This design was run with a modified .lib file in place of the original IHP SG13G2 PDK's. Gate delays, capacitances and power were changed (see the excerpt below), so these are not the results of the original IHP SG13G2. The PDK's .lef, .gds and wire RC files are unchanged.

## src/rtl/alu_cmd_driver.sv

```systemverilog
// alu_cmd_driver: valid/ready command driver for a combinational 4-bit ALU, one op in flight.
// Optional ALU_CMD_SELFCHECK_EN adds a result model with chk_err/err_count outputs.
module alu_cmd_driver #(
  parameter int SETTLE_CYCLES = 1,
  parameter int CNT_W = 8
) (
  input  logic             clk,
  input  logic             rst,
  input  logic             cmd_valid,
  output logic             cmd_ready,
  input  logic [3:0]       cmd_sel,
  input  logic [3:0]       cmd_a,
  input  logic [3:0]       cmd_b,
  output logic [3:0]       alu_a,
  output logic [3:0]       alu_b,
  output logic [3:0]       alu_sel,
  input  logic [4:0]       alu_y,
  output logic             res_valid,
  input  logic             res_ready,
  output logic [4:0]       res_y,
  output logic [3:0]       res_sel,
  output logic             busy,
`ifdef ALU_CMD_SELFCHECK_EN
  output logic             chk_err,
  output logic [CNT_W-1:0] err_count,
`endif
  output logic [CNT_W-1:0] op_count
);
  typedef enum logic [1:0] {IDLE, SETTLE, RESULT} state_t;
  state_t state;
  logic [3:0] cnt;
  assign cmd_ready = state == IDLE;
  assign busy = state != IDLE;
`ifdef ALU_CMD_SELFCHECK_EN
  // Arithmetic ops see sign-extended operands, logical ops zero-extended.
  function automatic logic [4:0] model(input logic [3:0] s, input logic [3:0] a, input logic [3:0] b);
    logic [4:0] sa, sb, za, zb, r;
    sa = {a[3], a};
    sb = {b[3], b};
    za = {1'b0, a};
    zb = {1'b0, b};
    if (!s[3])
      case (s[2:0])
        3'd0: r = sa + 5'd1;
        3'd1: r = sa - 5'd1;
        3'd2: r = sb;
        3'd3: r = sb + 5'd1;
        3'd4: r = sb - 5'd1;
        3'd5: r = sa;
        3'd6: r = sa + sb;
        default: r = sa << 1;
      endcase
    else
      case (s[2:0])
        3'd0: r = ~za;
        3'd1: r = ~zb;
        3'd2: r = za & zb;
        3'd3: r = za | zb;
        3'd4: r = za ^ zb;
        3'd5: r = ~(za ^ zb);
        3'd6: r = ~(za & zb);
        default: r = ~(za | zb);
      endcase
    return r;
  endfunction
  logic mismatch;
  assign mismatch = alu_y != model(alu_sel, alu_a, alu_b);
  always_ff @(posedge clk or posedge rst) begin
    if (rst) begin
      chk_err <= 1'b0;
      err_count <= '0;
    end else begin
      chk_err <= state == SETTLE && cnt == 4'd0 && mismatch;
      if (state == SETTLE && cnt == 4'd0 && mismatch && err_count != '1)
        err_count <= err_count + 1'b1;
    end
  end
`endif
  always_ff @(posedge clk or posedge rst) begin
    if (rst) begin
      state <= IDLE;
      cnt <= '0;
      alu_a <= '0;
      alu_b <= '0;
      alu_sel <= '0;
      res_y <= '0;
      res_sel <= '0;
      res_valid <= 1'b0;
      op_count <= '0;
    end else begin
      case (state)
        IDLE:
          if (cmd_valid) begin
            alu_a <= cmd_a;
            alu_b <= cmd_b;
            alu_sel <= cmd_sel;
            cnt <= 4'(SETTLE_CYCLES - 1);
            state <= SETTLE;
          end
        SETTLE:
          if (cnt == 4'd0) begin
            res_y <= alu_y;
            res_sel <= alu_sel;
            res_valid <= 1'b1;
            state <= RESULT;
          end else begin
            cnt <= cnt - 4'd1;
          end
        RESULT:
          if (res_ready) begin
            res_valid <= 1'b0;
            op_count <= op_count + 1'b1;
            state <= IDLE;
          end
        default: state <= IDLE;
      endcase
    end
  end
endmodule

```

## config.mk

```make
export PLATFORM = ihp-sg13g2
export DESIGN_NAME = alu_cmd_driver
export DESIGN_NICKNAME = d
export VERILOG_FILES = /design/src/rtl/alu_cmd_driver.sv
export SDC_FILE = /design/constraint.sdc
export NUM_CORES = 1
export LEC_CHECK = 0
export ABC_AREA = 1
export CORE_MARGIN = 35
export CORE_UTILIZATION = 25
export DETAILED_ROUTE_END_ITERATION = 10
export DONT_BUFFER_PORTS = 1
export LIB_FILES = /design/modified/sg13g2_stdcell_typ_1p20V_25C.lib
export SLEW_MARGIN = 15
export SYNTH_ARGS = -nofsm -noshare
export SYNTH_HDL_FRONTEND = slang
export SYNTH_SLANG_ARGS = --single-unit
```

## constraint.sdc

```tcl
create_clock -name clk -period 0.8 [get_ports clk]
set_input_delay 0.04 -clock clk [delete_from_list [all_inputs] [get_ports clk]]
set_output_delay 0.04 -clock clk [all_outputs]
set_load 0.02 [all_outputs]
```

## ihp-sg13g2_excerpts/config.mk

```make
# Excerpt of ihp-sg13g2/config.mk
# A value set with ?= is a default, which the design's own settings replace.
export DONT_USE_CELLS += \
sg13g2_lgcp_1 \
sg13g2_sighold \
sg13g2_slgcp_1 \
sg13g2_dfrbp_2
export IO_PLACER_V ?= Metal2
export IO_PLACER_H ?= Metal3
export CORE_MARGIN ?= 17.5
export PLACE_DENSITY ?= 0.65
export MIN_ROUTING_LAYER    ?= Metal2
export MAX_ROUTING_LAYER    ?= Metal5
```

## ihp-sg13g2_excerpts/tech.lef

```lef
# Excerpt of ihp-sg13g2/lef/sg13g2_tech.lef
LAYER Metal1
  TYPE ROUTING ;
  DIRECTION HORIZONTAL ;
  PITCH 0.42 ;
  WIDTH 0.16 ;
END Metal1
LAYER Metal2
  TYPE ROUTING ;
  DIRECTION VERTICAL ;
  PITCH 0.48 ;
  WIDTH 0.20 ;
END Metal2
LAYER Metal3
  TYPE ROUTING ;
  DIRECTION HORIZONTAL ;
  PITCH 0.42 ;
  WIDTH 0.20 ;
END Metal3
LAYER Metal4
  TYPE ROUTING ;
  DIRECTION VERTICAL ;
  PITCH 0.48 ;
  WIDTH 0.20 ;
END Metal4
LAYER Metal5
  TYPE ROUTING ;
  DIRECTION HORIZONTAL ;
  PITCH 0.42 ;
  WIDTH 0.20 ;
END Metal5
# Excerpt of ihp-sg13g2/lef/sg13g2_stdcell.lef
SITE CoreSite
  CLASS CORE ;
  SIZE 0.48 BY 3.78 ;
END CoreSite
```

## ihp-sg13g2_excerpts/setRC.tcl

```tcl
# Excerpt of ihp-sg13g2/setRC.tcl
# Resistance in kohm and capacitance in pF, per um of wire. Final timing uses extracted values instead.
set_layer_rc -layer Metal2 -resistance 2.53519E-03 -capacitance 1.69121E-04
set_layer_rc -layer Metal3 -resistance 1.54329E-03 -capacitance 1.82832E-04
set_layer_rc -layer Metal4 -resistance 6.31424E-04 -capacitance 1.66454E-04
set_layer_rc -layer Metal5 -resistance 6.84051E-04 -capacitance 8.57431E-05
set_wire_rc -signal -resistance 2.07259E-03 -capacitance 1.73072E-04
set_wire_rc -clock -resistance 2.48603E-03 -capacitance 1.44812E-04
```

## ihp-sg13g2_excerpts/modified/cells.lib

```liberty
/* modified .lib: these are not the original PDK's values */
/* An excerpt, not the whole library; the values are the modified ones that the flow read. Cells:
   for some kinds of gate, the type with the most instances after synthesis of the first run. It
   also covers part of the worst setup path after layout of the first run. Some of that path's arcs
   have their delay table, with only the index points near the path's slews and loads. Further
   tables are examples, with their first few index points only. Other cells, attributes and tables
   are omitted. */
/* /design/modified/sg13g2_stdcell_typ_1p20V_25C.lib (modified) */
library (sg13g2_stdcell_typ_1p20V_25C) {
  delay_model : table_lookup;
  capacitive_load_unit (1,pf);
  leakage_power_unit : "1pW";
  time_unit : "1ns";
  voltage_unit : "1V";
  input_threshold_pct_fall : 50;
  input_threshold_pct_rise : 50;
  nom_voltage : 1.2;
  output_threshold_pct_fall : 50;
  output_threshold_pct_rise : 50;
  slew_lower_threshold_pct_fall : 20;
  slew_lower_threshold_pct_rise : 20;
  slew_upper_threshold_pct_fall : 80;
  slew_upper_threshold_pct_rise : 80;
  power_lut_template (POWER_7x7ds1) {
    variable_1 : input_transition_time;
    variable_2 : total_output_net_capacitance;
  }
  lu_table_template (TIMING_DELAY_7x7ds1) {
    variable_1 : input_net_transition;
    variable_2 : total_output_net_capacitance;
  }
  power_lut_template (passive_POWER_7x1ds1) {
    variable_1 : input_transition_time;
  }
  cell (sg13g2_a21oi_1) {
    area : 9.072;
    cell_leakage_power : 135.083;
    pin (Y) {
      direction : "output";
      function : "!((A1*A2)+B1)";
      timing () {
        related_pin : "A1";
        timing_sense : negative_unate;
        timing_type : combinational;
        cell_rise (TIMING_DELAY_7x7ds1) {
          index_1 ("0.0186, 0.0966");
          index_2 ("0.001, 0.0234, 0.039");
          values ( \
            "0.0511321, 0.194786, 0.292922", \
            "0.0791861, 0.230167, 0.328765" \
          );
        }
      }
    }
    pin (A1) {
      direction : "input";
      capacitance : 0.00346601;
    }
    pin (A2) {
      direction : "input";
      capacitance : 0.00350691;
    }
    pin (B1) {
      direction : "input";
      capacitance : 0.00331003;
    }
  }
  cell (sg13g2_buf_2) {
    area : 9.072;
    pin (X) {
      direction : "output";
      function : "A";
      timing () {
        related_pin : "A";
        timing_sense : positive_unate;
        timing_type : combinational;
        cell_fall (TIMING_DELAY_7x7ds1) {
          index_1 ("0.0186, 0.0966, 0.174");
          index_2 ("0.001, 0.0468");
          values ( \
            "0.0531115, 0.106634", \
            "0.084676, 0.13933", \
            "0.105428, 0.161739" \
          );
        }
      }
    }
    pin (A) {
      direction : "input";
      capacitance : 0.00251449;
    }
  }
  cell (sg13g2_buf_8) {
    area : 23.5872;
    cell_leakage_power : 1593.19;
    pin (X) {
      direction : "output";
      function : "A";
    }
    pin (A) {
      direction : "input";
      capacitance : 0.00822315;
    }
  }
  cell (sg13g2_dfrbpq_1) {
    area : 48.9888;
    cell_leakage_power : 1199.71;
    pin (Q) {
      direction : "output";
      function : "IQ";
    }
    pin (CLK) {
      direction : "input";
      capacitance : 0.00243732;
      internal_power () {
        rise_power (passive_POWER_7x1ds1) {
          index_1 ("0.0186, 0.0966");
          values ( \
            "0.00983165, 0.00948784" \
          );
        }
      }
    }
    pin (D) {
      direction : "input";
      capacitance : 0.00124927;
    }
    pin (RESET_B) {
      direction : "input";
      capacitance : 0.00447626;
    }
    ff (IQ,IQN) {
      clear : "RESET_B'";
      clocked_on : "CLK";
      next_state : "D";
    }
  }
  cell (sg13g2_dfrbpq_2) {
    area : 50.8032;
    pin (Q) {
      direction : "output";
      function : "IQ";
      timing () {
        related_pin : "CLK";
        timing_sense : non_unate;
        timing_type : rising_edge;
        cell_fall (TIMING_DELAY_7x7ds1) {
          index_1 ("0.0186, 0.0966, 0.174");
          index_2 ("0.001, 0.0468, 0.078");
          values ( \
            "0.135105, 0.185627, 0.214025", \
            "0.165542, 0.216006, 0.244435", \
            "0.186047, 0.236507, 0.264939" \
          );
        }
      }
    }
    pin (CLK) {
      direction : "input";
      capacitance : 0.00244557;
    }
    pin (D) {
      direction : "input";
      capacitance : 0.00125249;
    }
    pin (RESET_B) {
      direction : "input";
      capacitance : 0.00451503;
    }
    ff (IQ,IQN) {
      clear : "RESET_B'";
      clocked_on : "CLK";
      next_state : "D";
    }
  }
  cell (sg13g2_inv_1) {
    area : 5.4432;
    cell_leakage_power : 137.977;
    pin (Y) {
      direction : "output";
      function : "!(A)";
      internal_power () {
        related_pin : "A";
        rise_power (POWER_7x7ds1) {
          index_1 ("0.0186, 0.0966, 0.174");
          index_2 ("0.001, 0.0234, 0.039");
          values ( \
            "0.001488, 0.00191348, 0.00190763", \
            "0.00148756, 0.00167663, 0.00175176", \
            "0.00166737, 0.00162205, 0.00166743" \
          );
        }
      }
    }
    pin (A) {
      direction : "input";
      capacitance : 0.0029248;
    }
  }
  cell (sg13g2_inv_2) {
    area : 7.2576;
    pin (Y) {
      direction : "output";
      function : "!(A)";
      timing () {
        related_pin : "A";
        timing_sense : negative_unate;
        timing_type : combinational;
        cell_rise (TIMING_DELAY_7x7ds1) {
          index_1 ("0.0186, 0.0966, 0.174");
          index_2 ("0.001, 0.0468");
          values ( \
            "0.0203853, 0.0961044", \
            "0.0383764, 0.144456", \
            "0.0471122, 0.18252" \
          );
        }
      }
    }
    pin (A) {
      direction : "input";
      capacitance : 0.00578838;
    }
  }
  cell (sg13g2_mux2_1) {
    area : 18.144;
    cell_leakage_power : 514.849;
    pin (X) {
      direction : "output";
      function : "(!S*A0)+(S*A1)";
      timing () {
        related_pin : "A0";
        timing_sense : positive_unate;
        timing_type : combinational;
        cell_rise (TIMING_DELAY_7x7ds1) {
          index_1 ("0.0186, 0.0966");
          index_2 ("0.001, 0.0234, 0.039");
          values ( \
            "0.0590995, 0.111927, 0.145133", \
            "0.0856657, 0.138743, 0.172021" \
          );
        }
      }
      internal_power () {
        related_pin : "S";
        rise_power (POWER_7x7ds1) {
          index_1 ("0.0186, 0.0966");
          index_2 ("0.001, 0.0234");
          values ( \
            "0.00971214, 0.0101194", \
            "0.00961441, 0.010001" \
          );
        }
      }
    }
    pin (A0) {
      direction : "input";
      capacitance : 0.00367033;
    }
    pin (A1) {
      direction : "input";
      capacitance : 0.00380769;
    }
    pin (S) {
      direction : "input";
      capacitance : 0.00666641;
    }
  }
  cell (sg13g2_nand2_2) {
    area : 10.8864;
    cell_leakage_power : 237.681;
    pin (Y) {
      direction : "output";
      function : "!(A*B)";
      timing () {
        related_pin : "A";
        timing_sense : negative_unate;
        timing_type : combinational;
        cell_fall (TIMING_DELAY_7x7ds1) {
          index_1 ("0.0186, 0.0966");
          index_2 ("0.001, 0.0468");
          values ( \
            "0.0319228, 0.14776", \
            "0.0559638, 0.195368" \
          );
        }
      }
    }
    pin (A) {
      direction : "input";
      capacitance : 0.00693361;
    }
    pin (B) {
      direction : "input";
      capacitance : 0.00708428;
    }
  }
  cell (sg13g2_nor2_1) {
    area : 7.2576;
    cell_leakage_power : 155.896;
    pin (Y) {
      direction : "output";
      function : "!(A+B)";
    }
    pin (A) {
      direction : "input";
      capacitance : 0.00361841;
    }
    pin (B) {
      direction : "input";
      capacitance : 0.00347368;
    }
  }
  cell (sg13g2_nor2_2) {
    area : 10.8864;
    pin (Y) {
      direction : "output";
      function : "!(A+B)";
      timing () {
        related_pin : "A";
        timing_sense : negative_unate;
        timing_type : combinational;
        cell_rise (TIMING_DELAY_7x7ds1) {
          index_1 ("0.0186, 0.0966");
          index_2 ("0.001, 0.0234");
          values ( \
            "0.0287581, 0.0775282", \
            "0.0457915, 0.0999355" \
          );
        }
        cell_fall (TIMING_DELAY_7x7ds1) {
          index_1 ("0.0186, 0.0966");
          index_2 ("0.001, 0.0234");
          values ( \
            "0.0172607, 0.0370963", \
            "0.0356896, 0.0671352" \
          );
        }
      }
      timing () {
        related_pin : "B";
        timing_sense : negative_unate;
        timing_type : combinational;
        cell_fall (TIMING_DELAY_7x7ds1) {
          index_1 ("0.0186, 0.0966, 0.174");
          index_2 ("0.001, 0.0234, 0.039");
          values ( \
            "0.0144227, 0.0347556, 0.0474901", \
            "0.0282023, 0.0635464, 0.0798912", \
            "0.0354647, 0.0823907, 0.103298" \
          );
        }
      }
    }
    pin (A) {
      direction : "input";
      capacitance : 0.00690595;
    }
    pin (B) {
      direction : "input";
      capacitance : 0.00666914;
    }
  }
  cell (sg13g2_xnor2_1) {
    area : 14.5152;
    cell_leakage_power : 370.057;
    pin (Y) {
      direction : "output";
      function : "!(A^B)";
      timing () {
        related_pin : "A";
        timing_sense : non_unate;
        timing_type : combinational;
        cell_rise (TIMING_DELAY_7x7ds1) {
          index_1 ("0.0186, 0.0966");
          index_2 ("0.001, 0.0234, 0.039");
          values ( \
            "0.0478686, 0.164045, 0.243185", \
            "0.0721053, 0.192353, 0.271814" \
          );
        }
      }
    }
    pin (A) {
      direction : "input";
      capacitance : 0.00618397;
    }
    pin (B) {
      direction : "input";
      capacitance : 0.00559714;
    }
  }
}
```

The following results are with the modified .lib, not the original.
Word level (Yosys, flattened, before mapping)

Index checks and enable logic that the tools add are counted.

Register bits: 36
Latch bits: 0
Bits in writable memories: 0
Bits in read-only memories: 0
Input bits: 21
Output and inout bits: 32
Logic and storage cells: 38
Memories: 0

Add/sub/neg operators: 2
Multiply operators: 0
Div/mod/pow operators: 0
Order comparisons: 0
Equal/unequal tests: 6
Shift operators: 0
Multiplexer cells: 10
Bitwise gates (word level): 0
Reductions and logical operators: 11

Operators by type and width:

| operator            | count |
|---|---|
| $reduce_and 3->1    | 3 |
| $add 8x1->8 const B | 1 |
| $mux 4              | 2 |
| $ne 2x2->1 const B  | 4 |
| $pmux 4 s2          | 1 |
| $mux 2              | 3 |
| $pmux 2 s3          | 1 |
| $reduce_and 2->1    | 3 |
| $reduce_bool 2->1   | 3 |
| $logic_not 4->1     | 1 |
| $sub 4x1->4 const B | 1 |
| $eq 2x1->1 const B  | 1 |
| $eq 2x2->1 const B  | 1 |
| $logic_not 2->1     | 1 |
| $mux 1              | 2 |
| $pmux 1 s2          | 1 |

Logic depth before layout (Yosys ltp)

Gate-level depths: netlist of the first run.

Depth after elaboration: 3
Mapped depth: 9
Depth with buffers taken out: 9

Worst setup path after synthesis of the first run

No wires, ideal clock.

Path kind: register -> register
From: reg state[0]
To: reg alu_sel[0]
Library setup time: 97 ps
Arrival time: 727 ps
Setup slack: -23 ps
Cell stages (with the launch flop): 6
Buffers on the path: 1
Clock period less this slack: 823 ps
Path through: dfrbpq_1 nor2_2 inv_1 nor2b_2 buf_8 mux2_1

Cells in the longest elaborated chain, start to end: 2

Ends and longest elaborated chain:

| item                              | RTL line | text |
|---|---|---|
| start, declared                   | 30       | `state_t state;` |
| start signal, assigned            | 81       | `state <= IDLE;` |
| start signal, assigned            | 98       | `state <= SETTLE;` |
| start signal, assigned            | 105      | `state <= RESULT;` |
| $logic_not 2->1                   | --       |  |
| net cmd_ready                     | 10       | `output logic cmd_ready,` |
| $reduce_and 2->1 (no source line) | --       |  |
| end signal, assigned              | 96       | `alu_sel <= cmd_sel;` |
| end, declared                     | 16       | `output logic [3:0] alu_sel,` |

The timed path passes the listed nets, and every way through them passes these cells.
A chain may end at the register's enable or synchronous reset.

Final worst setup path of the first run

From: reg cnt[1]
To: reg cnt[2]

Cells in the longest elaborated chain, start to end: 3

Ends and longest elaborated chain:

| item                                           | RTL line | text |
|---|---|---|
| start, declared                                | 31       | `logic [3:0] cnt;` |
| start signal, assigned                         | 97       | `cnt <= 4'(SETTLE_CYCLES - 1);` |
| start signal, assigned                         | 107      | `cnt <= cnt - 4'd1;` |
| $sub 4x1->4 or $logic_not 4->1 (tied branches) | 107, 101 |  |
| $mux 4 or $ne 2x2->1 (tied branches)           | --       |  |
| $pmux 4 s2 or $reduce_and 3->1 (tied branches) | --       |  |

Parallel ways exist; a longest one is shown, timed or not. The select of a mux whose other input is x is not followed.

The excerpt's cells in the synthesized netlist of the first run

Instances and area:

| cell type       | count | total area (um^2) |
|---|---|---|
| dfrbpq_1        | 36    | 1763.6 |
| mux2_1          | 21    | 381.0 |
| inv_1           | 20    | 108.9 |
| nor2_1          | 15    | 108.9 |
| nor2_2          | 7     | 76.2 |
| a21oi_1         | 6     | 54.4 |
| xnor2_1         | 5     | 72.6 |
| nand2_2         | 5     | 54.4 |
| inv_2           | 3     | 21.8 |
| buf_8           | 2     | 47.2 |
| other types (7) | 14    | 152.4 |
| all cells       | 134   | 2841.4 |

Slew, load and delay along the final worst setup path of the first run

With extracted wires. A load is pins plus wire; the timer also models wire resistance, so a delay can differ from the table's value at that load.

Path kind: register -> register
Clock arrival at the launching flip-flop: 0.1864 ns

Arcs:

| cell type | arc      | edges        | input wire delay (ns) | input transition (ns) | fanout | output load (pF) | arc delay (ns) |
|---|---|---|---|---|---|---|---|
| dfrbpq_2  | CLK to Q | rise to fall | 0.0000                | 0.0338                | 2      | 0.0126           | 0.1537 |
| nor2_2    | A to Y   | fall to rise | 0.0002                | 0.0264                | 2      | 0.0131           | 0.0570 |
| nand2_2   | A to Y   | rise to fall | 0.0002                | 0.0518                | 3      | 0.0192           | 0.0920 |
| nor2_2    | A to Y   | fall to rise | 0.0002                | 0.0818                | 1      | 0.0108           | 0.0657 |
| nor2_2    | A to Y   | rise to fall | 0.0002                | 0.0474                | 2      | 0.0117           | 0.0355 |
| buf_2     | A to X   | fall to fall | 0.0000                | 0.0243                | 2      | 0.0149           | 0.0716 |
| nor2_2    | A to Y   | fall to rise | 0.0001                | 0.0304                | 3      | 0.0192           | 0.0716 |
| inv_2     | A to Y   | rise to fall | 0.0000                | 0.0714                | 2      | 0.0106           | 0.0504 |
| nor2_2    | A to Y   | fall to rise | 0.0001                | 0.0344                | 1      | 0.0089           | 0.0498 |
| nor2_2    | B to Y   | rise to fall | 0.0001                | 0.0413                | 1      | 0.0070           | 0.0250 |
| inv_2     | A to Y   | fall to rise | 0.0000                | 0.0264                | 1      | 0.0028           | 0.0252 |

Arrival time: 0.8854 ns
Data required time: 0.8942 ns
Setup slack: 0.0088 ns

The following results are with the modified .lib, not the original.
==> impl_metrics.prom, run 1 <==
# TYPE chip_impl_metric gauge
chip_impl_metric{name="fillCellCount",unit=""} 712
chip_impl_metric{name="final_period_minus_worst_setup_slack",unit="ps"} 791
chip_impl_info{name="worst_hold_startpoint",value="res_ready"} 1
chip_impl_info{name="cell_by_cell_listing_of_the_critical_path",value="nor2_2 -> nand2_2 -> nor2_2 -> nor2_2 -> buf_2 -> nor2_2 -> inv_2 -> nor2_2 -> nor2_2 -> inv_2"} 1
chip_impl_info{name="end_point_of_the_worst_hold_path",value="state[1]"} 1
chip_impl_info{name="status",value="complete, no violations"} 1
chip_impl_metric{name="totalWireLength",unit="um"} 6270
chip_impl_metric{name="synthDominantCellAreaShare",unit="%"} 62.1
chip_impl_metric{name="number_of_synthesis_warnings",unit=""} 1
chip_impl_metric{name="fanout_violations",unit=""} 0
chip_impl_metric{name="grt-ovfl-total",unit=""} 0
chip_impl_info{name="most-common-layout-cells",value="33 x dfrbpq_1, 23 x buf_1, 21 x mux2_1"} 1
chip_impl_metric{name="path_max_fanout",unit=""} 3
chip_impl_info{name="holdCritPathClass",value="input pin to register"} 1
chip_impl_metric{name="multi_input_area",unit="um2"} 902
chip_impl_info{name="tritoncts",value="done"} 1
chip_impl_metric{name="critical_path_buf_inv_count",unit=""} 3
chip_impl_metric{name="synth.ff_latch_count",unit=""} 36
chip_impl_metric{name="postPlaceCellArea",unit="um2"} 3010
chip_impl_metric{name="timing_worst_slew_pin_value",unit="ps"} 190
chip_impl_metric{name="leakagePower",unit="uW"} 1.11
chip_impl_metric{name="final-hold-violation-count",unit=""} 0
chip_impl_metric{name="critical_path.max_stage_delay",unit="ps"} 150
chip_impl_metric{name="holdPathStages",unit=""} 3
chip_impl_metric{name="cell_area_after_layout",unit="um2"} 3550
chip_impl_metric{name="routed_via_density",unit=""} 5.45
chip_impl_metric{name="finish.cell_count_without_fillers",unit=""} 192
chip_impl_metric{name="path_clk_slew",unit="ps"} 30
chip_impl_info{name="worstReg2RegStart",value="cnt[1]"} 1
chip_impl_metric{name="yosys.cell_types.count",unit=""} 17
chip_impl_metric{name="flow.area_growth_from_synthesis",unit="%"} 24.8
chip_impl_metric{name="syn-num-nets",unit=""} 155
chip_impl_metric{name="first_global_vias",unit=""} 1075
chip_impl_metric{name="total_global_routing_track_utilization",unit="%"} 2.74
chip_impl_metric{name="timing.clock.skew",unit="ps"} 3.05
chip_impl_metric{name="clock_tree_buf_depth",unit=""} 2
chip_impl_metric{name="total_core_area",unit="um2"} 10900
chip_impl_info{name="library_cell_with_the_largest_summed_area_after_synthesis",value="dfrbpq_1"} 1
chip_impl_info{name="mostFrequentLayoutCell",value="dfrbpq_1"} 1
chip_impl_metric{name="initialDrtViolationCount",unit=""} 28
chip_impl_metric{name="maxSlewHeadroom",unit="%"} 92.4
chip_impl_metric{name="numClockSinks",unit=""} 36
chip_impl_metric{name="final_max_slew_viol_count",unit=""} 0
chip_impl_metric{name="fp.dieW",unit="um"} 177
chip_impl_metric{name="maxClockFrequency",unit="GHz"} 1.26
chip_impl_metric{name="max_cap_viol_count",unit=""} 0
chip_impl_info{name="r2r_path_end",value="cnt[2]"} 1
chip_impl_info{name="end_kind",value="register"} 1
chip_impl_info{name="synth_top_cells_by_area",value="dfrbpq_1 62%, mux2_1 13%, inv_1 3.8%"} 1
chip_impl_info{name="critPathTopFamily",value="simple AND/OR/NAND/NOR gates"} 1
chip_impl_metric{name="route.antenna.remaining_nets",unit=""} 0
chip_impl_metric{name="cts_max_level",unit=""} 3
chip_impl_metric{name="synth-seq-area-share",unit="%"} 62.1
chip_impl_metric{name="finish.utilization",unit="%"} 32.6
chip_impl_metric{name="grt_first_pass_wirelength",unit="um"} 8680
chip_impl_metric{name="grt_start_max_net_pins",unit=""} 9
chip_impl_info{name="rsz_0062_raised_after_global_routing",value="true"} 1
chip_impl_metric{name="tap_cells",unit=""} 0
chip_impl_metric{name="report.final.setup_viol",unit=""} 0
chip_impl_metric{name="io_pins",unit=""} 53
chip_impl_info{name="cts-root-buf",value="buf_4"} 1
chip_impl_metric{name="worst-endpoint-required",unit="ps"} 890
chip_impl_metric{name="final-seq-area",unit="um2"} 1770
chip_impl_metric{name="number_of_nets_in_the_finished_design",unit=""} 211
chip_impl_metric{name="drtPass1Iterations",unit=""} 4
chip_impl_metric{name="ir_worst_vdd",unit="mV"} 26.4
chip_impl_metric{name="syn-instance-count",unit=""} 134
chip_impl_metric{name="cts_buffers",unit=""} 9
chip_impl_metric{name="routedWlPerCell",unit="um"} 32.7
chip_impl_metric{name="layout_worst_path_cycle_share",unit="%"} 98.9
chip_impl_metric{name="rr_worst_depth",unit=""} 10
chip_impl_metric{name="metal2_length",unit="um"} 3730
chip_impl_info{name="worst-setup-path-type",value="register to register"} 1
chip_impl_metric{name="port_buffers",unit=""} 0
chip_impl_metric{name="start_util",unit="%"} 26.1
chip_impl_metric{name="floorplan.die.height",unit="um"} 177
chip_impl_info{name="crit_slowest_cell",value="dfrbpq_2"} 1
chip_impl_info{name="most_common_cell_on_crit_path",value="nor2_2"} 1
chip_impl_metric{name="postSynthAreaPerCell",unit="um2"} 21.2
chip_impl_metric{name="remaining_drc_errors",unit=""} 0
chip_impl_metric{name="diodes",unit=""} 0
chip_impl_metric{name="insertion_delay",unit="ps"} 190
chip_impl_metric{name="grt_antenna_before_repair",unit=""} 0
chip_impl_metric{name="post_route_cells_drive_above_1_share",unit="%"} 25.5
chip_impl_metric{name="timing.final.ws_setup",unit="ps"} 8.82
chip_impl_metric{name="finalWeightedCongestion",unit=""} 0.504
chip_impl_metric{name="r2r_setup_slack",unit="ps"} 9
chip_impl_metric{name="wl_metal3",unit="um"} 2500
chip_impl_metric{name="synth.cell_area",unit="um2"} 2840
chip_impl_metric{name="via_count",unit=""} 1047
chip_impl_info{name="timing.critical_path.from_type",value="register"} 1
chip_impl_metric{name="metal4RoutedLength",unit="um"} 38
chip_impl_metric{name="num_rows",unit=""} 27
chip_impl_metric{name="die_area",unit="um2"} 31200
chip_impl_metric{name="tns",unit="ps"} 0
chip_impl_metric{name="numPlacedInstances",unit=""} 154
chip_impl_metric{name="preCtsSetupSlack",unit="ps"} 1.44
chip_impl_metric{name="cp_data_arrival_time",unit="ps"} 890
chip_impl_metric{name="dpl.hpwl",unit="um"} 4900
chip_impl_metric{name="power_dens_cells",unit="nW/um2"} 1850
synthesized netlist by cell type (all sizes together):
cell type  count
nor2b          3
nor2          22
a21oi          6
buf            2
inv           24
dfrbpq        36
nor4           1
mux2          21
xnor2          5
nor3           5
nand2          9
area by class of cell:
type | instances | share of cell area [%]
Multi-Input combinational cell | 72 | 25.4
Inverter | 24 | 4.20
Sequential cell | 36 | 49.9
Timing Repair Buffer | 47 | 15.8
Clock buffer | 13 | 4.71
cells by family (layout without fill, tap and decap cells):
| family | after synthesis | in the layout | synth area share [%] |
|---|---|---|---|
| compound gates | 6 | 6 | 1.92 |
| xor+xnor | 5 | 5 | 2.55 |
| buf+inv | 26 | 84 | 6.64 |
| flops | 36 | 36 | 62.1 |
| mux | 21 | 21 | 13.4 |
| simple gates | 40 | 40 | 13.4 |
report_power, final:
part,switching (uW),internal (uW)
registers,773,3160
logic,912,894
clock network,380,436
total,2060,4490
worst max-delay path by stage:
| stage | to | cells after the start | startpoint | slack, ps |
|---|---|---|---|---|
| 6_report | cnt[2] | 10 | cnt[1] | 9 |
| 5_1_grt | cnt[2] | 10 | cnt[1] | -30 |
| 4_1_cts | op_count[3] | 7 | state[1] | 5 |
| 3_5_place_dp | op_count[7] | 7 | state[1] | 1 |
| 3_3_place_gp | op_count[7] | 7 | state[1] | 40 |
| 2_1_floorplan | alu_sel[0] | 5 | state[0] | 30 |
worst register-to-register path, stage by stage, from the launching register on:
cell and delay [ps]:
dfrbpq_2 150, nor2_2 60, nand2_2 90, nor2_2 70, nor2_2 40, buf_2 70
nor2_2 70, inv_2 50, nor2_2 50, nor2_2 30, inv_2 30
stage by stage:
stage,hold slack [ps],total power [uW]
global placement,141,5630
CTS,2.06,6560
finish,20.2,6560
detailed placement,141,5670
global route,13.6,6960
floorplan,140,5060
flip-flops by register name (all words and copies together), names as in the netlist:
signal,cells
op_count,8
res_y,5
alu_a,4
alu_b,4
alu_sel,4
cnt,4
res_sel,4
state,2
res_valid,1
metal layers:
layer,vias up,GRT usage (%),part of all wire [%]
Metal5,-,0,0
Metal4,0,0,0.61
Metal3,6,3.93,40
Metal2,474,7.40,59
Metal1,567,-,-
what timing repair did:
action,CTS,global route
setup buffers,0,7
hold buffers,17,1
gates resized for setup,0,9
pin swaps,1,12
endpoints found under the setup margin,1,16
hold endpoints to repair,17,1
(Power assumes the default switching activity.)
==> run 2, diff against run 1 <==
--- a/config.mk
+++ b/config.mk
@@ -11,6 +11,7 @@
 export DETAILED_ROUTE_END_ITERATION = 10
 export DONT_BUFFER_PORTS = 1
 export LIB_FILES = /design/modified/sg13g2_stdcell_typ_1p20V_25C.lib
+export SETUP_SLACK_MARGIN = 0.15
 export SLEW_MARGIN = 15
 export SYNTH_ARGS = -nofsm -noshare
 export SYNTH_HDL_FRONTEND = slang
The following results are with the modified .lib, not the original.
==> run 2 against run 1 <==
Against the previous run:
- combinational power increased by 20%
- sequential cell count unchanged
- core utilization up 2.4 points
- power grew 6.9%
- critical path type unchanged
- highest routed layer unchanged
==> impl_metrics.prom, run 2 (same netlist as run 1, synthesis figures left out) <==
# TYPE chip_impl_metric gauge
chip_impl_metric{name="cp_data_arrival_time",unit="ps"} 850
chip_impl_metric{name="power_frac_comb",unit="%"} 31.1
chip_impl_info{name="worst-setup-path-type",value="register to register"} 1
chip_impl_metric{name="finish.cell_count_without_fillers",unit=""} 205
chip_impl_metric{name="port_buffers",unit=""} 0
chip_impl_metric{name="postPlaceCellArea",unit="um2"} 3050
chip_impl_metric{name="flow.area_growth_from_synthesis",unit="%"} 33.9
chip_impl_metric{name="leakagePower",unit="uW"} 1.09
chip_impl_metric{name="max_cap_viol_count",unit=""} 0
chip_impl_metric{name="numClockSinks",unit=""} 36
chip_impl_metric{name="timing_worst_slew_pin_value",unit="ps"} 165
chip_impl_info{name="end_kind",value="register"} 1
chip_impl_metric{name="metal4RoutedLength",unit="um"} 86
chip_impl_metric{name="routed_via_density",unit=""} 5.23
chip_impl_metric{name="metal2_length",unit="um"} 3690
chip_impl_info{name="holdCritPathClass",value="input pin to register"} 1
chip_impl_info{name="crit_slowest_cell",value="dfrbpq_2"} 1
chip_impl_metric{name="routedWlPerCell",unit="um"} 31.0
chip_impl_metric{name="initialDrtViolationCount",unit=""} 36
chip_impl_info{name="cell_by_cell_listing_of_the_critical_path",value="inv_4 -> nor2_2 -> nand2_2 -> nor3_2 -> nand2_2 -> nor3_2 -> nor2_1"} 1
chip_impl_metric{name="first_global_vias",unit=""} 1116
chip_impl_metric{name="fanout_violations",unit=""} 0
chip_impl_metric{name="timing.clock.skew",unit="ps"} 3.46
chip_impl_metric{name="io_pins",unit=""} 53
chip_impl_metric{name="switching_component_of_the_power",unit="uW"} 2200
chip_impl_metric{name="internal-power",unit="uW"} 4810
chip_impl_metric{name="grt_first_pass_wirelength",unit="um"} 8960
chip_impl_metric{name="total_core_area",unit="um2"} 10900
chip_impl_info{name="rsz_0062_raised_after_global_routing",value="true"} 1
chip_impl_metric{name="layout_worst_path_cycle_share",unit="%"} 93.9
chip_impl_metric{name="num_rows",unit=""} 27
chip_impl_info{name="status",value="complete, no violations"} 1
chip_impl_metric{name="dpl.hpwl",unit="um"} 4880
chip_impl_metric{name="grt_start_max_net_pins",unit=""} 9
chip_impl_metric{name="seq_power_share",unit="%"} 56.6
chip_impl_metric{name="maxSlewHeadroom",unit="%"} 93.4
chip_impl_metric{name="route.antenna.remaining_nets",unit=""} 0
chip_impl_metric{name="power.switching_fraction",unit="%"} 31.4
chip_impl_metric{name="worst-endpoint-required",unit="ps"} 900
chip_impl_metric{name="power_dens_cells",unit="nW/um2"} 1840
chip_impl_metric{name="path_clk_slew",unit="ps"} 30
chip_impl_metric{name="final-hold-violation-count",unit=""} 0
chip_impl_info{name="reg.largest.list",value="op_count (8), res_y (5)"} 1
chip_impl_metric{name="totalWireLength",unit="um"} 6360
chip_impl_metric{name="final_period_minus_worst_setup_slack",unit="ps"} 751
chip_impl_metric{name="cell_area_after_layout",unit="um2"} 3800
chip_impl_metric{name="wl_metal3",unit="um"} 2590
chip_impl_metric{name="floorplan.die.height",unit="um"} 177
chip_impl_metric{name="cts_buffers",unit=""} 9
chip_impl_metric{name="multi_input_area",unit="um2"} 958
chip_impl_metric{name="finalWeightedCongestion",unit=""} 0.494
chip_impl_metric{name="final-seq-area",unit="um2"} 1780
chip_impl_metric{name="cts_max_level",unit=""} 3
chip_impl_metric{name="critical_path.max_stage_delay",unit="ps"} 160
chip_impl_metric{name="grt_antenna_before_repair",unit=""} 0
chip_impl_metric{name="drtPass1Iterations",unit=""} 6
chip_impl_metric{name="fillCellCount",unit=""} 681
chip_impl_metric{name="diodes",unit=""} 0
chip_impl_metric{name="via_count",unit=""} 1073
chip_impl_metric{name="ir_worst_vdd",unit="mV"} 14.2
chip_impl_metric{name="path_max_fanout",unit=""} 4
chip_impl_metric{name="total_global_routing_track_utilization",unit="%"} 2.83
chip_impl_metric{name="grt-ovfl-total",unit=""} 0
chip_impl_metric{name="final_max_slew_viol_count",unit=""} 0
chip_impl_metric{name="critical_path_buf_inv_count",unit=""} 1
chip_impl_metric{name="clock_tree_buf_depth",unit=""} 2
chip_impl_metric{name="insertion_delay",unit="ps"} 190
chip_impl_info{name="most-common-layout-cells",value="28 x dfrbpq_1, 28 x buf_1, 21 x mux2_1"} 1
chip_impl_metric{name="largest_reg_flops",unit=""} 8
chip_impl_metric{name="fp.dieW",unit="um"} 177
chip_impl_metric{name="start_util",unit="%"} 26.1
chip_impl_metric{name="number_of_nets_in_the_finished_design",unit=""} 221
chip_impl_info{name="tritoncts",value="done"} 1
chip_impl_metric{name="tns",unit="ps"} 0
chip_impl_info{name="cts-root-buf",value="buf_4"} 1
chip_impl_metric{name="post_route_cells_drive_above_1_share",unit="%"} 38.0
chip_impl_info{name="critPathTopFamily",value="simple AND/OR/NAND/NOR gates"} 1
chip_impl_metric{name="power.clock.fraction",unit="%"} 12.3
chip_impl_metric{name="numPlacedInstances",unit=""} 154
chip_impl_metric{name="remaining_drc_errors",unit=""} 0
chip_impl_metric{name="die_area",unit="um2"} 31200
chip_impl_metric{name="report.final.setup_viol",unit=""} 0
chip_impl_info{name="timing.critical_path.from_type",value="register"} 1
chip_impl_info{name="max_flop_register",value="op_count"} 1
chip_impl_metric{name="tap_cells",unit=""} 0
chip_impl_metric{name="maxClockFrequency",unit="GHz"} 1.33
-- run 2: worst paths after layout --
check | endpoint | slack [ps] | from | depth (start not counted)
min in group asynchronous | alu_a[1] | 40 | rst | 1
max in group asynchronous | alu_sel[3] | 540 | rst | 2
hold reg to reg | cnt[3] | 230 | cnt[3] | 1
setup reg to reg | op_count[7] | 50 | state[1] | 7
setup / recovery | op_count[7] | 50 | state[1] | 7
hold / removal | state[1] | 30 | res_ready | 3
-- run 2: worst min-delay path, delay by kind of cell --
family                 cells  cell delay, ps
buffers and inverters      2              70
AOI/OAI and AO/OA          1              70
-- run 2: per-stage QoR --
step | power (uW) | setup WS (ps) | hold WS, ps | utilization [%]
finish | 7010 | 49.0 | 29.8 | 35.0
CTS | 6960 | 59.6 | 14.8 | 34.2
global route | 7450 | 7.64 | 26.0 | 35.0
floorplan | 5180 | 67.7 | 140 | -
global placement | 5730 | 49.2 | 141 | 28.1
detailed placement | 5760 | 28.5 | 141 | 28.1
-- run 2: power by group through the flow --
| stage | combinational (uW) | sequential, uW | clock, uW |
|---|---|---|---|
| after global routing | 2380 | 4080 | 985 |
| after detailed placement | 1710 | 4050 | 0 |
| after global placement | 1690 | 4050 | 0 |
| final | 2180 | 3970 | 865 |
| after CTS | 2030 | 4030 | 904 |
| after floorplan | 1270 | 3900 | 0 |
-- run 2: area by class of cell --
| class | count | area share, % |
|---|---|---|
| flip-flops and latches | 36 | 46.7 |
| repair buffers | 57 | 18.7 |
| inverters | 24 | 4.43 |
| clock buffers | 16 | 4.96 |
| multi-input cells | 72 | 25.2 |
-- run 2: timing repair --
item | 4_1_cts | 5_1_grt
gates resized for setup | 15 | 15
hold buffers | 17 | 0
endpoints found under the hold margin | 17 | 0
pin swaps | 7 | 10
setup buffers | 15 | 3
endpoints found under the setup margin | 35 | 37
-- run 2: routing by layer --
layer	part of all wire, %	GRT usage, %
Metal5	0	0
Metal3	41	4.08
Metal2	58	7.61
Metal4	1.4	0
